### src/rtl/score_display_ctrl.sv
// score_display_ctrl: sequential double-dabble binary-to-BCD converter driving per-digit 7-segment decoders
module score_display_ctrl #(
    parameter int DIGITS  = 4,
    parameter int BIN_W   = 14,
    parameter int MAX_VAL = 9999
) (
    input  logic                  clk,
    input  logic                  reset,
    input  logic                  start,
    input  logic [BIN_W-1:0]      value,
    input  logic                  blank_lz,
    output logic                  busy,
    output logic                  done,
    output logic                  overflow,
    output logic [4*DIGITS-1:0]   digit_bcd,
    output logic [DIGITS-1:0]     digit_show
);
    localparam int SW = 4 * DIGITS;
    localparam int CW = $clog2(BIN_W + 1);
    localparam logic [BIN_W-1:0] MAXV = BIN_W'(MAX_VAL);

    typedef enum logic [1:0] {IDLE, CONV, LOAD} state_t;

    state_t          state;
    logic [SW-1:0]   scratch;
    logic [SW-1:0]   adj;
    logic [BIN_W-1:0] sh;
    logic [CW-1:0]   cnt;
    logic            ovf;
    logic [DIGITS-1:0] show;
    logic            any;

    // add-3 correction per nibble and leading-zero blanking mask from the finished scratch
    always_comb begin
        adj  = scratch;
        show = '0;
        any  = 1'b0;
        for (int i = DIGITS - 1; i >= 0; i--) begin
            adj[4*i +: 4] = scratch[4*i +: 4] >= 4'd5 ? scratch[4*i +: 4] + 4'd3 : scratch[4*i +: 4];
            any = any | (|scratch[4*i +: 4]);
            show[i] = !blank_lz || any || i == 0;
        end
    end

    // conversion FSM; published outputs change only when leaving LOAD
    always_ff @(posedge clk) begin
        if (reset) begin
            state      <= IDLE;
            busy       <= 1'b0;
            done       <= 1'b0;
            overflow   <= 1'b0;
            digit_bcd  <= '0;
            digit_show <= DIGITS'(1);
            scratch    <= '0;
            sh         <= '0;
            cnt        <= '0;
            ovf        <= 1'b0;
        end else begin
            done <= 1'b0;
            case (state)
                IDLE: if (start) begin
                    sh      <= value > MAXV ? MAXV : value;
                    ovf     <= value > MAXV;
                    scratch <= '0;
                    cnt     <= CW'(BIN_W);
                    busy    <= 1'b1;
                    state   <= CONV;
                end
                CONV: begin
                    {scratch, sh} <= {adj, sh} << 1;
                    cnt           <= cnt - 1'b1;
                    if (cnt == CW'(1)) state <= LOAD;
                end
                LOAD: begin
                    digit_bcd  <= scratch;
                    digit_show <= show;
                    overflow   <= ovf;
                    done       <= 1'b1;
                    busy       <= 1'b0;
                    state      <= IDLE;
                end
                default: state <= IDLE;
            endcase
        end
    end
endmodule

### config.mk
export PLATFORM = asap7
export DESIGN_NAME = score_display_ctrl
export DESIGN_NICKNAME = d
export VERILOG_FILES = /design/src/rtl/score_display_ctrl.sv
export SDC_FILE = /design/constraint.sdc
export NUM_CORES = 1
export LEC_CHECK = 0
export BUFFER_PORTS_ARGS = -buffer_cell BUFx2_ASAP7_75t_R
export CAP_MARGIN = 20
export CORE_UTILIZATION = 54
export CORNER = TC
export CTS_BUF_LIST = BUFx2_ASAP7_75t_R BUFx4_ASAP7_75t_R BUFx8_ASAP7_75t_R
export DETAILED_ROUTE_END_ITERATION = 12
export PLACE_DENSITY = 0.84
export SYNTH_ARGS = -nofsm -noshare
export SYNTH_HDL_FRONTEND = slang
export SYNTH_SLANG_ARGS = --single-unit
### constraint.sdc
# times in ps, capacitances in fF
create_clock -name clk -period 210 [get_ports clk]
set_input_delay 10.5 -clock clk [delete_from_list [all_inputs] [get_ports clk]]
set_output_delay 10.5 -clock clk [all_outputs]
set_load 2 [all_outputs]
### asap7_excerpts/config.mk
# From asap7/config.mk (excerpt)
# A value set with ?= is a default, which the design's own settings replace.
export DONT_USE_CELLS          = *x1p*_ASAP7* *xp*_ASAP7*
export DONT_USE_CELLS          += SDF* ICG*
export IO_PLACER_H             ?= M4
export IO_PLACER_V             ?= M5
export PLACE_DENSITY ?= 0.60
export MIN_ROUTING_LAYER       ?= M2
export MIN_CLK_ROUTING_LAYER   ?= M4
export MAX_ROUTING_LAYER       ?= M7
### asap7_excerpts/tech.lef
# From asap7/lef/asap7_tech_1x_201209.lef (excerpt)
LAYER M2
  TYPE ROUTING ;
  DIRECTION HORIZONTAL ;
  WIDTH 0.018 ;
  PITCH 0.045 0.036 ;
END M2
LAYER M3
  TYPE ROUTING ;
  DIRECTION VERTICAL ;
  PITCH 0.036 ;
  WIDTH 0.018 ;
END M3
LAYER M4
  TYPE ROUTING ;
  DIRECTION HORIZONTAL ;
  PITCH 0.048 ;
  WIDTH 0.024 ;
END M4
LAYER M5
  TYPE ROUTING ;
  DIRECTION VERTICAL ;
  PITCH 0.048 ;
  WIDTH 0.024 ;
END M5
LAYER M6
  TYPE ROUTING ;
  DIRECTION HORIZONTAL ;
  PITCH 0.064 ;
  WIDTH 0.032 ;
END M6
LAYER M7
  TYPE ROUTING ;
  DIRECTION VERTICAL ;
  PITCH 0.064 ;
  WIDTH 0.032 ;
  TYPE ROUTING ;
  DIRECTION VERTICAL ;
END M7
# From asap7/lef/asap7sc7p5t_28_R_1x_220121a.lef (excerpt)
SITE asap7sc7p5t
  CLASS CORE ;
  SIZE 0.054 BY 0.270 ;
END asap7sc7p5t
### asap7_excerpts/setRC.tcl
# From asap7/setRC.tcl (excerpt)
# Resistance in kohm and capacitance in fF, per um of wire. Final timing uses extracted values instead.
set_layer_rc -layer M2 -resistance 4.62311E-02 -capacitance 1.84542E-01
set_layer_rc -layer M3 -resistance 3.63251E-02 -capacitance 1.53955E-01
set_layer_rc -layer M4 -resistance 2.03083E-02 -capacitance 1.89434E-01
set_layer_rc -layer M5 -resistance 1.93005E-02 -capacitance 1.71593E-01
set_layer_rc -layer M6 -resistance 1.18619E-02 -capacitance 1.76146E-01
set_layer_rc -layer M7 -resistance 1.25311E-02 -capacitance 1.47030E-01
set_wire_rc -signal -resistance 3.23151E-02 -capacitance 1.73323E-01
set_wire_rc -clock -resistance 5.13971E-02 -capacitance 1.44549E-01
### asap7_excerpts/cells.lib
/* An excerpt, not the whole library; the values are those that the flow read. Cells: for some kinds
   of gate, the type with the most total area after synthesis (run 1). Some cells of the worst setup
   path after synthesis (run 1) are included. Delay tables are given for some arcs of that path, cut
   to the rows and columns near its slews and loads. Where several tables fit an arc's edges, the
   slowest sets its delay; tables that set no delay on this path are left out. All files have the
   units and conditions of the first. Other cells, attributes and tables are omitted. */
/* asap7/lib/NLDM/asap7sc7p5t_AO_RVT_TT_nldm_211120.lib.gz */
library (asap7sc7p5t_AO_RVT_TT_nldm_211120) {
  delay_model : table_lookup;
  capacitive_load_unit (1,ff);
  leakage_power_unit : "1pW";
  time_unit : "1ps";
  voltage_unit : "1V";
  nom_temperature : 25;
  nom_voltage : 0.7;
  operating_conditions (PVT_0P7V_25C) {
    process : 1;
    temperature : 25;
    voltage : 0.7;
  }
  lu_table_template (delay_template_7x7_x1) {
    variable_1 : input_net_transition;
    variable_2 : total_output_net_capacitance;
  }
  cell (AO21x1_ASAP7_75t_R) {
    area : 0.08748;
    pin (Y) {
      direction : output;
      function : "(A1 * A2) + (B)";
      max_capacitance : 46.08;
      timing () {
        related_pin : "B";
        timing_sense : positive_unate;
        timing_type : combinational;
        when : "(!A1 * A2)";
        cell_rise (delay_template_7x7_x1) {
          index_1 ("20, 40");
          index_2 ("1.44, 2.88, 5.76");
          values ( \
            "21.5831, 27.4473, 38.9215", \
            "25.7789, 31.7062, 43.225" \
          );
        }
      }
    }
    pin (A1) {
      direction : input;
      capacitance : 0.556025;
    }
    pin (A2) {
      direction : input;
      capacitance : 0.57002;
    }
    pin (B) {
      direction : input;
      capacitance : 0.570737;
    }
  }
}
/* asap7/lib/NLDM/asap7sc7p5t_INVBUF_RVT_TT_nldm_220122.lib.gz */
library (asap7sc7p5t_INVBUF_RVT_TT_nldm_211120) {
  lu_table_template (delay_template_7x7_x1) {
    variable_1 : input_net_transition;
    variable_2 : total_output_net_capacitance;
  }
  cell (BUFx2_ASAP7_75t_R) {
    area : 0.0729;
    pin (Y) {
      direction : output;
      function : "A";
      max_capacitance : 92.16;
      timing () {
        related_pin : "A";
        timing_sense : positive_unate;
        timing_type : combinational;
        cell_rise (delay_template_7x7_x1) {
          index_1 ("20, 40, 80");
          index_2 ("2.88, 5.76, 11.52");
          values ( \
            "25.515, 31.5351, 43.0399", \
            "31.04, 37.1229, 48.6769", \
            "38.488, 44.615, 56.2311" \
          );
        }
      }
    }
    pin (A) {
      direction : input;
      capacitance : 0.534279;
    }
  }
  cell (INVx1_ASAP7_75t_R) {
    area : 0.04374;
    leakage_power () {
      value : 51.1588;
    }
    pin (Y) {
      direction : output;
      function : "!A";
      max_capacitance : 46.08;
    }
    pin (A) {
      direction : input;
      capacitance : 0.619928;
    }
  }
}
/* asap7/lib/NLDM/asap7sc7p5t_OA_RVT_TT_nldm_211120.lib.gz */
library (asap7sc7p5t_OA_RVT_TT_nldm_211120) {
  lu_table_template (delay_template_7x7_x1) {
    variable_1 : input_net_transition;
    variable_2 : total_output_net_capacitance;
  }
  cell (OA211x2_ASAP7_75t_R) {
    area : 0.11664;
    leakage_power () {
      value : 158.446;
    }
    pin (Y) {
      direction : output;
      function : "(A1 * B * C) + (A2 * B * C)";
      max_capacitance : 92.16;
    }
    pin (A1) {
      direction : input;
      capacitance : 0.488092;
    }
    pin (A2) {
      direction : input;
      capacitance : 0.516908;
    }
    pin (B) {
      direction : input;
      capacitance : 0.393812;
    }
    pin (C) {
      direction : input;
      capacitance : 0.404454;
    }
  }
  cell (OA21x2_ASAP7_75t_R) {
    area : 0.10206;
    pin (Y) {
      direction : output;
      function : "(A1 * B) + (A2 * B)";
      max_capacitance : 92.16;
      timing () {
        related_pin : "A2";
        timing_sense : positive_unate;
        timing_type : combinational;
        cell_rise (delay_template_7x7_x1) {
          index_1 ("5, 10, 20");
          index_2 ("1.44, 2.88");
          values ( \
            "20.4887, 24.1613", \
            "21.9589, 25.6327", \
            "25.0815, 28.7889" \
          );
        }
      }
    }
    pin (A1) {
      direction : input;
      capacitance : 0.554684;
    }
    pin (A2) {
      direction : input;
      capacitance : 0.584891;
    }
    pin (B) {
      direction : input;
      capacitance : 0.572654;
    }
  }
}
/* asap7/lib/NLDM/asap7sc7p5t_SEQ_RVT_TT_nldm_220123.lib */
library (asap7sc7p5t_SEQ_RVT_TT_nldm_220123) {
  lu_table_template (delay_template_7x7) {
    variable_1 : input_net_transition;
    variable_2 : total_output_net_capacitance;
  }
  cell (DFFHQNx1_ASAP7_75t_R) {
    area : 0.2916;
    leakage_power () {
      value : 229.737;
    }
    pin (QN) {
      direction : output;
      function : "IQN";
      max_capacitance : 46.08;
      timing () {
        related_pin : "CLK";
        timing_sense : non_unate;
        timing_type : rising_edge;
        cell_fall (delay_template_7x7) {
          index_1 ("5, 10");
          index_2 ("1.44, 2.88");
          values ( \
            "50.6291, 58.9449", \
            "52.3665, 60.6831" \
          );
        }
      }
    }
    pin (CLK) {
      direction : input;
      capacitance : 0.474736;
    }
    pin (D) {
      direction : input;
      capacitance : 0.558822;
    }
    ff (IQN,IQNN) {
      clocked_on : "CLK";
      next_state : "!D";
    }
  }
}
Yosys cells after proc, flatten, opt, wreduce, memory -nomap -nowiden. Cells that the tools add are included.

Bits in registers: 59. Latch bits: 0. Bits in writable memories: 0. Bits in read-only memories: 0. Input bits: 18. Output and inout bits: 23. Memories: 0.

Add/subtract/negate cells: 5. $mul: 0. Divide/modulo/power cells: 0. Order comparisons: 5. Equality and inequality tests: 5. Shift-type cells: 0. Multiplexer cells: 17. Bitwise operators: 2. Reductions and logical operators: 14.

Operators with widths (count): 16-bit case mux with 2 select lines (1); 14-bit two-way mux (2); 14-bit case mux with 2 select lines (1); 4-bit by 3-bit greater-or-equal comparator with 1-bit output, second input constant (4); 16-bit two-way mux (1); 4-bit two-way mux (4); 14-bit greater-than comparator, second input constant (1); 4-bit by 2-bit adder with 4-bit output, second input constant (3); 4-bit OR reduction (3); 4-bit case mux with 2 select lines (1); 2-bit AND reduction (4); 4-bit by 1-bit equality test with 1-bit output, second input constant (1); 2-bit two-way mux (2); 2-bit inequality test, second input constant (2); 2-bit case mux with 2 select lines (1); 2-bit nonzero test (2); 4-bit by 1-bit subtractor with 4-bit output, second input constant (1); 3-bit by 2-bit adder with 3-bit output, second input constant (1); 1-bit logical OR (3); 3-bit two-way mux (1); 2-bit by 1-bit equality test with 1-bit output, second input constant (1); 2-bit equality test, second input constant (1); 2-bit logical NOT (1); 1-bit two-way mux (2); other kinds (3) (4).

Logic depth before layout (Yosys ltp). Gate-level depths: netlist (run 1).

Depth in word-level cells: 4. Depth in mapped cells: 6.

Least setup slack after synthesis (run 1). No wires, ideal clock.

Path type: register -> register. Start: register state[1]. End: register sh[9]. Data arrival time: 197.0 ps. Path slack: -4.9 ps. Cell stages (with the launch flop): 6. Buffers on the path: 1. Clock period less this slack: 214.9 ps. Path through: DFFHQNx1 -> INVx2 -> AO21x1 -> BUFx2 -> AND2x2 -> OA21x2.

Longest elaborated chain between the ends: 3. Elaborated cells on any way between the ends: 6. Classes of those cells: eq/ne (2); mux (1); reduce/logical (3).

RTL lines: start, declared (RTL line 24) `state_t state;`; start signal, assigned (RTL line 48) `state <= IDLE;`; start signal, assigned (RTL line 67) `state <= CONV;`; start signal, assigned (RTL line 72) `if (cnt == CW'(1)) state <= LOAD;`; 2-bit by 1-bit equality test with 1-bit output / 2-bit logical NOT (equally long branches) (RTL line 60) `case (state)`; 2-bit nonzero test (no source line) / 2-bit inequality test (equally long branches); 2-bit AND reduction (no source line); end signal, assigned (RTL line 62) `sh <= value > MAXV ? MAXV : value;`; end signal, assigned (RTL line 70) `{scratch, sh} <= {adj, sh} << 1;`; end, declared (RTL line 27) `logic [BIN_W-1:0] sh;`.

Parallel ways exist; a longest one is shown, timed or not. A chain may end at the register's enable or synchronous reset.

Worst setup path after layout (run 1).
Start: register state[0]. End: register sh[0].

The elaborated chain is that of the path after synthesis.

Use of the excerpt's cells after synthesis (run 1).
Instances and area: DFFHQNx1 (count 59, area of all instances 17.204 um^2); OA211x2 (count 36, area of all instances 4.199 um^2); INVx1 (count 51, area of all instances 2.231 um^2); AO21x1 (count 19, area of all instances 1.662 um^2); BUFx2 (count 22, area of all instances 1.604 um^2); OA21x2 (count 13, area of all instances 1.327 um^2); other types (24) (count 117, area of all instances 12.480 um^2); total (count 317, area of all instances 40.707 um^2).

Worst setup path after synthesis (run 1), arc by arc. No wires, ideal clock.

Path type: register -> register. Launch clock arrival: 0.0 ps.

Arcs: DFFHQNx1 (pins CLK->QN, edges rise->fall, slew at the input 0.0 ps, fanout 2, load capacitance 1.73 fF, arc delay 50.5 ps); INVx2 (pins A->Y, edges fall->rise, slew at the input 26.9 ps, fanout 10, load capacitance 5.88 fF, arc delay 23.5 ps); AO21x1 (pins B->Y, edges rise->rise, slew at the input 30.6 ps, fanout 9, load capacitance 4.61 fF, arc delay 36.6 ps); BUFx2 (pins A->Y, edges rise->rise, slew at the input 43.9 ps, fanout 10, load capacitance 7.30 fF, arc delay 40.9 ps); AND2x2 (pins B->Y, edges rise->rise, slew at the input 36.1 ps, fanout 1, load capacitance 0.58 fF, arc delay 26.0 ps); OA21x2 (pins A2->Y, edges rise->rise, slew at the input 9.0 ps, fanout 1, load capacitance 0.56 fF, arc delay 19.4 ps).

Data arrival time: 197.0 ps. Required time: 192.0 ps. Path slack: -4.9 ps.

==> results.rst, run 1 <==
.. list-table::
   :header-rows: 1

   * - Metric
     - Value
   * - Core region area
     - 72.3 sq um
   * - Total grt overflow
     - 0
   * - Die ar.
     - 114 sq um
   * - Largest cells by area after synthesis
     - DFFHQNx1 (42%), OA211x2 (10%), INVx1 (5.5%)
   * - Number of buffers between clock root and the deepest sink
     - 2
   * - Most frequent standard cell in the layout excluding fill and tap cells
     - BUFx2
   * - Flip-flop and latch area
     - 17.2 sq um
   * - Net Count, Synth
     - 335
   * - Sort of element at the end of the critical path
     - flip-flop
   * - Max-slew headroom at the worst pin
     - 75.2%
   * - Number of buffers added on ports
     - 39
   * - Top-level I/O count
     - 41
   * - Critical Setup Path Class
     - flip-flop to flip-flop
   * - Worst hold path class
     - input port to flip-flop
   * - Fraction of registers with async set or reset after synthesis
     - 0%
   * - Clock tree skew after final layout
     - 5.41 ps
   * - First-pass GRT wire length
     - 1.31 mm
   * - Worst hold stages
     - 3
   * - Largest net degree at the start of global routing
     - 44
   * - Synth top area share
     - 42.3%
   * - Slew @ Worst Pin
     - 79.2 ps
   * - Top cell by count, worst path
     - BUFx3
   * - Gate Count Post-Synth
     - 317
   * - Die H
     - 10.7 um
   * - Delay of the slowest critical-path stage
     - 76 ps
   * - Net count, final
     - 419
   * - Placer Congestion
     - 0.547
   * - Maximum clock rate
     - 4630 MHz
   * - M3 track demand over resource in global routing
     - 17.4%
   * - CP Data Required Time
     - 258 ps
   * - Routing layer with the top usage in global route
     - M2
   * - Global-route track usage on M2
     - 19.6%
   * - Cell at the slowest stage of the critical path
     - DFFHQNx1
   * - Run status
     - complete, but fails checks
   * - Clock input transition at the sequential cells of the worst setup and hold paths
     - 31 ps
   * - Number of cells after detailed placement
     - 420
   * - Reg2reg path depth
     - 5
   * - Number of violations reported at the end of detailed-routing iteration 0
     - 70
   * - Post-synthesis instance area
     - 40.7 sq um
   * - Routing usage on M4
     - 3.14%
   * - Proportion of layout cells with a drive suffix above 1
     - 47.3%
   * - Violations in the final reports
     - setup timing
   * - Total global routing track utilization
     - 8.92%
   * - CTS root buf
     - BUFx2
   * - Max-slew violation count
     - 0
   * - Clock tree from TritonCTS
     - done
   * - Library cells used by synthesis
     - 30
   * - Number of vias per cell after detailed routing
     - 6.81
   * - Critical path, cell by cell
     - BUFx3, BUFx6f, AND3x1, BUFx3, AO32x1
   * - Setup repair after global routing missed its margin
     - true
   * - Die extent in x
     - 10.7 um
   * - Final setup violation count
     - 22
   * - Sequential area share after synthesis
     - 42.3%
   * - Critical Path Fanout Max
     - 5
   * - Leakage dissipation
     - 0.0496 uW
   * - Commonest non-fill, non-tap cells in the layout
     - BUFx2 (70), DFFHQNx1 (59), INVx1 (51), OA211x2 (36), BUFx3 (22)
   * - Drt first pass iters
     - 4
   * - Cell area power density
     - 14400 nW/um^2
   * - Clock network latency to the later pin of the worst-skew pair
     - 62 ps
   * - Setup ws final
     - -6.19 ps
   * - Antenna-violating nets left
     - 0
   * - CTS H-Tree Depth
     - 3
   * - Area Growth Syn to Fin
     - 25.6%
   * - Arr. time, crit path
     - 264 ps
   * - Initial core utilization
     - 56.3%
   * - Routed wire per std cell
     - 1.74 um
   * - Number of global-route vias before repair
     - 2959
   * - Main synth FF type
     - DFFHQNx1
   * - Period utilisation layout
     - 103%
   * - Critical Path Start Type
     - flip-flop
   * - Peak supply drop
     - 3.63 mV
   * - Top cell type by total area after synthesis
     - DFFHQNx1
   * - Multi-input logic area
     - 19.9 sq um
   * - Number of antenna cells inserted
     - 0
   * - Avg Synthesized Cell Area
     - 0.128 sq um
   * - #FFs+latches synth
     - 59
   * - Tmin final
     - 216 ps
   * - Warnings, synthesis
     - 1
   * - Routed WL
     - 815 um
   * - Count of max-cap constraint violations
     - 0
   * - Post-route insts no fill
     - 468
   * - Hold violation total from the final report
     - 0
   * - Number of buffers inserted during clock tree synthesis
     - 9
   * - DRC violations left
     - 0
   * - TritonCTS sink count
     - 59
   * - Final setup TNS
     - -36.5 ps
   * - Count of filler cells inserted in the layout
     - 341
   * - Via total after detailed routing
     - 3185
   * - Total half-perimeter wirelength after legalization and detailed placement
     - 550 um
   * - Total number of placement rows
     - 31
critical path, delay by kind of cell (launching register included):
family                 cells  cell delay (ps)
AOI/OAI and AO/OA          1               25
DFF                        1               76
and+or+nand+nor            1               27
buffers and inverters      3               74
routing by layer:
layer / routed length [um] / share of wire, %
M7: 0 / 0
M6: 0 / 0
M5: 24 / 2.9
M4: 88 / 11
M3: 404 / 50
M2: 297 / 36
sequential cells by signal, indices dropped and copies added (netlist names):
signal	cells
digit_bcd	16
scratch	16
sh	14
cnt	4
digit_show	3
state	2
busy	1
done	1
overflow	1
ovf	1
where the power goes:
group | switching (uW) | internal (uW)
sequential | 13.3 | 358
combinational | 73.1 | 98.7
clock | 123 | 70.9
cells in the mapped netlist, types with 2 or more instances:
cell and count:
BUFx3 2, AO32x1 13, BUFx2 22, AND3x1 10, AOI21x1 5, DFFHQNx1 59, OA211x2 36, INVx1 51
AND5x1 2, OAI22x1 7, AND2x2 7, AO22x1 4, OR3x1 16, NOR2x1 8, AO21x1 19, XNOR2x2 5
NAND2x1 20, OA22x2 6, INVx2 2, OA21x2 13
cell families after synthesis:
logic type / count (synthesis) / share of synthesized area (%)
other cells: 1 / 0.107
buf+inv: 78 / 10.5
xor+xnor: 5 / 1.97
simple gates: 67 / 14.8
flops: 59 / 42.3
compound gates: 107 / 30.4
cell type report:
cell class,count,area share [%]
well taps,62,3.54
repair buffers,97,16.7
tie cells,1,0.0855
flip-flops and latches,59,33.6
multi-input cells,180,39.0
clock inverters,5,0.656
inverters,53,4.65
clock buffers,11,1.77
timing repair:
| item | CTS | global route |
|---|---|---|
| resized for setup | 10 | 14 |
| pin swaps | 4 | 20 |
| endpoints found under the setup margin | 38 | 36 |
| setup buffers | 7 | 3 |
| hold buffers | 16 | 2 |
| endpoints found under the hold margin | 13 | 3 |
| gates cloned | 2 | 3 |
path summary, 6_finish.rpt:
check | from | endpoint | slack [ps]
max | state[0] | sh[0] | -6
min | value[10] | sh[10] | 5
min reg2reg | sh[13] | scratch[0] | 54
max reg2reg | state[0] | sh[0] | -6
per-stage QoR:
stage          setup slack [ps]  util [%]  hold WS [ps]  total power [uW]  cell area (sq um)
2_1_floorplan            -0.428         -          29.7               496               40.8
3_3_place_gp              -5.92      63.8          50.5               523               46.1
3_5_place_dp              -9.75      63.8          50.4               525               46.1
4_1_cts                   -1.40      68.7         0.965               722               49.7
5_1_grt                   -10.2      70.7         0.635               757               51.1
6_report                  -6.19      70.7          5.19               737               51.1
No activity file was read; power rests on OpenSTA's default activity.
==> run 2, diff against run 1 <==
--- a/config.mk
+++ b/config.mk
@@ -7,11 +7,13 @@
 export LEC_CHECK = 0
 export BUFFER_PORTS_ARGS = -buffer_cell BUFx2_ASAP7_75t_R
 export CAP_MARGIN = 20
-export CORE_UTILIZATION = 54
+export CELL_PAD_IN_SITES_DETAIL_PLACEMENT = 1
+export CELL_PAD_IN_SITES_GLOBAL_PLACEMENT = 2
+export CORE_UTILIZATION = 35
 export CORNER = TC
 export CTS_BUF_LIST = BUFx2_ASAP7_75t_R BUFx4_ASAP7_75t_R BUFx8_ASAP7_75t_R
 export DETAILED_ROUTE_END_ITERATION = 12
-export PLACE_DENSITY = 0.84
+export PLACE_DENSITY = 0.83
 export SYNTH_ARGS = -nofsm -noshare
 export SYNTH_HDL_FRONTEND = slang
 export SYNTH_SLANG_ARGS = --single-unit
==> results.rst, run 2 (synthesized netlist as in run 1, its figures left out) <==
.. list-table::
   :header-rows: 1

   * - Metric
     - Value
   * - Run status
     - complete, but fails checks
   * - Violations in the final reports
     - setup timing
   * - Arr. time, crit path
     - 273 ps
   * - Clock network latency to the later pin of the worst-skew pair
     - 61 ps
   * - Net switching fraction of the power
     - 26.3%
   * - Drt first pass iters
     - 4
   * - DRC violations left
     - 0
   * - Worst hold path class
     - input port to flip-flop
   * - Clock tree skew after final layout
     - 4.15 ps
   * - Power Total
     - 793 uW
   * - Largest registers
     - digit_bcd (16), scratch (16), sh (14)
   * - Placer Congestion
     - 0.536
   * - Reported net switching power
     - 209 uW
   * - Slew @ Worst Pin
     - 77.2 ps
   * - Final setup violation count
     - 24
   * - Routed WL
     - 886 um
   * - Peak supply drop
     - 5.72 mV
   * - Number of global-route vias before repair
     - 2977
   * - Clock tree from TritonCTS
     - done
   * - Critical Path Start Type
     - flip-flop
   * - Final core utilization
     - 45.2%
   * - Part of the total power dissipated in sequential elements
     - 46.9%
   * - Power share of the combinational group
     - 21.0%
   * - Flip-flop and latch area
     - 17.2 sq um
   * - CP Data Required Time
     - 267 ps
   * - Initial core utilization
     - 36.0%
   * - Max-slew headroom at the worst pin
     - 75.9%
   * - Total global routing track utilization
     - 6.84%
   * - CTS H-Tree Depth
     - 3
   * - Count of max-cap constraint violations
     - 0
   * - Top-level I/O count
     - 41
   * - Total placed instance area
     - 46.6 sq um
   * - Clock share of power
     - 32.1%
   * - Total grt overflow
     - 0
   * - Number of violations reported at the end of detailed-routing iteration 0
     - 67
   * - Die extent in x
     - 12.8 um
   * - Setup ws final
     - -6.40 ps
   * - Most frequent standard cell in the layout excluding fill and tap cells
     - DFFHQNx1
   * - Area Growth Syn to Fin
     - 25.8%
   * - Critical Path Fanout Max
     - 5
   * - First-pass GRT wire length
     - 1.44 mm
   * - TritonCTS sink count
     - 59
   * - Cell area power density
     - 15500 nW/um^2
   * - Number of buffers between clock root and the deepest sink
     - 2
   * - Count of filler cells inserted in the layout
     - 737
   * - Net count, final
     - 411
   * - Period utilisation layout
     - 103%
   * - Largest net degree at the start of global routing
     - 44
   * - Tmin final
     - 216 ps
   * - Proportion of layout cells with a drive suffix above 1
     - 45.2%
   * - Routed wire per std cell
     - 1.86 um
   * - Number of buffers added on ports
     - 39
   * - Critical Setup Path Class
     - flip-flop to flip-flop
   * - Leakage dissipation
     - 0.0497 uW
   * - Final setup TNS
     - -66.6 ps
   * - Max-slew violation count
     - 0
   * - Die H
     - 12.8 um
   * - Minimum setup slack after placement
     - -15.7 ps
   * - Maximum clock rate
     - 4620 MHz
   * - Multi-input logic area
     - 19.5 sq um
   * - Sort of element at the end of the critical path
     - flip-flop
   * - Total half-perimeter wirelength after legalization and detailed placement
     - 624 um
   * - CTS root buf
     - BUFx4
   * - Antenna-violating nets left
     - 0
   * - Via total after detailed routing
     - 3039
   * - Hold violation total from the final report
     - 0
   * - Number of antenna cells inserted
     - 0
   * - Commonest non-fill, non-tap cells in the layout
     - DFFHQNx1 (59), BUFx2 (53), INVx1 (51), OA211x2 (36), BUFx3 (21)
   * - Total number of placement rows
     - 39
   * - Number of vias per cell after detailed routing
     - 6.38
   * - Final Cell Area
     - 51.2 sq um
   * - Clock input transition at the sequential cells of the worst setup and hold paths
     - 21 ps
   * - Die ar.
     - 163 sq um
   * - Setup repair after global routing missed its margin
     - true
   * - Number of buffers inserted during clock tree synthesis
     - 9
   * - Core region area
     - 113 sq um
   * - Internal power component
     - 584 uW
## run 2: changes by cell type in the layout (fill, tap and decap cells not counted), moves of 2 or more
cell	before	now
BUFx2	70	53
BUFx4	0	9
BUFx8	1	3
NAND2x1	18	20
NAND2x2	3	1
## run 2: routing by layer
metal	wire length (um)	track usage (%)	vias up
M1	-	-	1259
M2	378	15.4	1643
M3	426	13.5	117
M4	66	2.82	20
M5	15	1.76	0
M6	0	0	0
M7	0	0	-
## run 2: critical path, stage by stage (launching register included)
cell      delay [ps]
DFFHQNx1          70
INVx2             18
AO21x2            35
BUFx6f            23
OR3x1             28
OA211x2           37
## run 2: what timing repair did
| item | in CTS | in global routing |
|---|---|---|
| gates resized for setup | 10 | 8 |
| hold endpoints to repair | 10 | 4 |
| setup endpoints to repair | 40 | 39 |
| pin swaps | 10 | 4 |
| hold buffers | 9 | 4 |
| setup buffers | 6 | 2 |
| gates cloned | 3 | 1 |
## run 2: stage by stage
stage	std cells	hold slack, ps
CTS	469	0.307
global placement	435	51.8
floorplan	317	29.7
finish	476	1.87
global route	476	0.583
detailed placement	435	52.0
## run 2: layout make-up
type                       instances  share of cell area [%]
multi-input combinational        180                    38.1
tap                               78                    4.44
inverter                          53                    4.64
sequential                        59                    33.6
timing repair buffer              89                    15.8
tie                                1                  0.0854
clock inverter                     4                   0.541
clock buffer                      12                    2.82
## run 2: power groups by stage
stage                     clock, uW  sequential, uW  combinational (uW)
after floorplan                   0             382                 115
after global placement            0             385                 140
after detailed placement          0             385                 141
after CTS                       258             372                 157
after global routing            271             373                 174
final                           255             372                 166
## run 2: path summary, 6_finish.rpt
| check | from | end | slack [ps] | depth (start not counted) |
|---|---|---|---|---|
| worst min register to register | sh[13] | scratch[0] | 53 | 1 |
| worst max register to register | state[1] | sh[12] | -6 | 5 |
| worst min-delay path | value[4] | sh[4] | 2 | 5 |
| worst max-delay path | state[1] | sh[12] | -6 | 5 |
==> run 3, diff against run 2 <==
--- a/config.mk
+++ b/config.mk
@@ -5,15 +5,16 @@
 export SDC_FILE = /design/constraint.sdc
 export NUM_CORES = 1
 export LEC_CHECK = 0
+export ABC_AREA = 1
 export BUFFER_PORTS_ARGS = -buffer_cell BUFx2_ASAP7_75t_R
 export CAP_MARGIN = 20
 export CELL_PAD_IN_SITES_DETAIL_PLACEMENT = 1
 export CELL_PAD_IN_SITES_GLOBAL_PLACEMENT = 2
-export CORE_UTILIZATION = 35
+export CORE_UTILIZATION = 36
 export CORNER = TC
 export CTS_BUF_LIST = BUFx2_ASAP7_75t_R BUFx4_ASAP7_75t_R BUFx8_ASAP7_75t_R
 export DETAILED_ROUTE_END_ITERATION = 12
-export PLACE_DENSITY = 0.83
+export PLACE_DENSITY = 0.84
 export SYNTH_ARGS = -nofsm -noshare
 export SYNTH_HDL_FRONTEND = slang
 export SYNTH_SLANG_ARGS = --single-unit
==> results.rst, run 3 <==
.. list-table::
   :header-rows: 1

   * - Metric
     - Value
   * - Arr. time, crit path
     - 260 ps
   * - Commonest non-fill, non-tap cells in the layout
     - DFFHQNx1 (59), BUFx2 (56), INVx1 (53), BUFx3 (33), OAI21x1 (28)
   * - Max-slew violation count
     - 0
   * - Die ar.
     - 173 sq um
   * - Tmin final
     - 211 ps
   * - Max-slew headroom at the worst pin
     - 76.1%
   * - Post-synthesis instance area
     - 44.9 sq um
   * - Avg Synthesized Cell Area
     - 0.131 sq um
   * - Total half-perimeter wirelength after legalization and detailed placement
     - 670 um
   * - Worst hold path class
     - input port to flip-flop
   * - Clock tree skew after final layout
     - 3.46 ps
   * - Reg2Reg Launch Point
     - state[0]
   * - Capturing point of the worst reg2reg path
     - sh[5]
   * - Worst hold stages
     - 5
   * - Global-route track usage on M2
     - 13.4%
   * - Number of antenna cells inserted
     - 0
   * - Fraction of registers with async set or reset after synthesis
     - 0%
   * - Proportion of layout cells with a drive suffix above 1
     - 39.7%
   * - WHS
     - 1.47 ps
   * - Slew @ Worst Pin
     - 76.4 ps
   * - CTS H-Tree Depth
     - 3
   * - Number of buffers added on ports
     - 39
   * - DRC violations left
     - 0
   * - Clock network latency to the later pin of the worst-skew pair
     - 61 ps
   * - Peak supply drop
     - 5.73 mV
   * - Main synth FF type
     - DFFHQNx1
   * - Critical Setup Path Class
     - flip-flop to flip-flop
   * - Antenna-violating nets left
     - 0
   * - Hold wc startpoint
     - value[3]
   * - Sequential area share after synthesis
     - 38.3%
   * - CTS root buf
     - BUFx4
   * - Total global routing track utilization
     - 6.55%
   * - Routing layer with the top usage in global route
     - M3
   * - First-pass GRT wire length
     - 1.47 mm
   * - Via total after detailed routing
     - 3065
   * - Routed WL
     - 868 um
   * - Number of vias per cell after detailed routing
     - 5.92
   * - Run status
     - complete, but fails checks
   * - TritonCTS sink count
     - 59
   * - Die H
     - 13.2 um
   * - Hold violation total from the final report
     - 0
   * - Clock input transition at the sequential cells of the worst setup and hold paths
     - 20 ps
   * - #FFs+latches synth
     - 59
   * - Top cell type by total area after synthesis
     - DFFHQNx1
   * - Placer Congestion
     - 0.532
   * - Library cells used by synthesis
     - 32
   * - Number of global-route vias before repair
     - 3248
   * - Sort of element at the end of the critical path
     - flip-flop
   * - Net Count, Synth
     - 360
   * - Leakage dissipation
     - 0.0517 uW
   * - CP Data Required Time
     - 259 ps
   * - Clock tree from TritonCTS
     - done
   * - Total number of placement rows
     - 41
   * - Initial core utilization
     - 36.5%
   * - Leading cell type by number of instances after synthesis
     - DFFHQNx1
   * - Total grt overflow
     - 0
   * - Reg2reg path depth
     - 8
   * - Flop2flop setup slack
     - -0.7 ps
   * - Power Total
     - 759 uW
   * - Period utilisation layout
     - 100%
   * - Net count, final
     - 451
   * - Warnings, synthesis
     - 1
   * - Critical Path Start Type
     - flip-flop
   * - Die extent in x
     - 13.2 um
   * - Count of max-cap constraint violations
     - 0
   * - Number of violations reported at the end of detailed-routing iteration 0
     - 41
   * - Largest net degree at the start of global routing
     - 19
   * - Core region area
     - 123 sq um
   * - Maximum clock rate
     - 4750 MHz
   * - Routed wire per std cell
     - 1.68 um
   * - Routing usage on M4
     - 2.16%
   * - Drt first pass iters
     - 3
   * - Largest registers
     - digit_bcd (16), scratch (16), sh (14)
   * - Synth cell count leaders
     - DFFHQNx1 (59), INVx1 (54), OAI21x1 (28), AO21x1 (27), NOR2x1 (23)
   * - Violations in the final reports
     - setup timing
   * - Synth top area share
     - 38.3%
   * - Cell area power density
     - 13700 nW/um^2
   * - Most frequent standard cell in the layout excluding fill and tap cells
     - DFFHQNx1
   * - Top-level I/O count
     - 41
   * - Hold endpoint
     - sh[3]
   * - Final setup violation count
     - 1
   * - Gate Count Post-Synth
     - 342
   * - M3 track demand over resource in global routing
     - 13.9%
   * - Setup repair after global routing missed its margin
     - true
   * - Largest cells by area after synthesis
     - DFFHQNx1 (38%), OAI21x1 (7.3%), AOI21x1 (5.5%)
   * - Count of filler cells inserted in the layout
     - 806
   * - Number of buffers inserted during clock tree synthesis
     - 9
   * - Setup ws final
     - -0.651 ps
   * - Area Growth Syn to Fin
     - 23.3%
   * - Critical Path Fanout Max
     - 7
   * - Number of buffers between clock root and the deepest sink
     - 2
run 3: cell count changes after synthesis, moves of 6 or more:
| cell | change |
|---|---|
| OA211x2 | -35 |
| AO32x1 | -13 |
| OR3x1 | -6 |
| XOR2x2 | +13 |
| BUFx2 | -16 |
| OA21x2 | -6 |
| AO21x1 | +8 |
| NOR2x1 | +15 |
| OAI21x1 | +27 |
| AO22x2 | +9 |
| OA22x2 | -6 |
| AOI21x1 | +16 |
run 3: through the flow:
step           cell area (sq um)  setup WS (ps)  cells  utilization, %  TNS [ps]
2_1_floorplan               45.4          -14.0    342               -      -141
3_3_place_gp                52.1          -1.40    484            42.3     -5.70
3_5_place_dp                52.1          -4.08    484            42.3     -25.2
4_1_cts                     55.0         -0.660    516            44.7     -1.42
5_1_grt                     55.3          -8.87    518            44.9      -102
6_report                    55.3         -0.651    518            44.9    -0.651
run 3: timing repair:
item                                    in CTS  in global routing
pin swaps                                    5                  3
endpoints found under the setup margin       6                 25
resized for setup                            1                  4
hold buffers                                17                  0
setup buffers                                1                  2
hold endpoints to repair                    14                  0
run 3: cell type report:
class | instances | area [sq um] | area share, %
Clock buffer | 11 | 1.27 | 2.29
Clock inverter | 3 | 0.175 | 0.316
Inverter | 60 | 2.99 | 5.40
Multi-Input combinational cell | 206 | 23.3 | 42.1
Sequential cell | 59 | 17.2 | 31.1
Tap cell | 82 | 2.39 | 4.32
Tie cell | 1 | 0.0437 | 0.0791
Timing Repair Buffer | 96 | 7.96 | 14.4
run 3: layer usage:
layer  vias to the layer above  part of all wire, %  wire length, um
M4                          32                  4.4               38
M3                          81                   51              444
M2                        1659                   41              358
M7                           -                    0                0
M1                        1293                    -                -
M6                           0                    0                0
M5                           0                  3.1               27
run 3: cell families (layout without fill, tap and decap cells):
kind of cell              Yosys count  after routing  share of synthesized area, %
AOI/OAI and AO/OA                 111            111                          28.3
and+or+nand+nor                    82             82                          17.5
buffers and inverters              76            170                          11.1
DFF                                59             59                          38.3
xor gates and xnor gates           13             13                          4.64
other                               1              1                        0.0974
run 3: worst max-delay path, stage by stage (launching register included):
cell	delay, ps
DFFHQNx1	55
BUFx6f	23
BUFx3	20
NOR2x2	16
BUFx6f	23
INVx4	10
AND2x2	23
OAI21x1	12
AOI21x1	14
run 3: how the worst max path moves through the flow:
stage	to	slack [ps]	startpoint	cells after the start
global placement	sh[3]	-1	state[0]	8
CTS	sh[2]	-0.7	state[0]	8
finish	sh[5]	-0.7	state[0]	8
global route	sh[2]	-9	state[0]	8
detailed placement	sh[1]	-4	state[0]	8
floorplan	sh[12]	-14	state[0]	8
run 3: power by group:
group | switching (uW) | total, uW | internal (uW)
Clock | 116 | 228 | 112
Combinational | 87.6 | 164 | 76.8
Sequential | 10.5 | 366 | 356
Total | 214 | 759 | 544
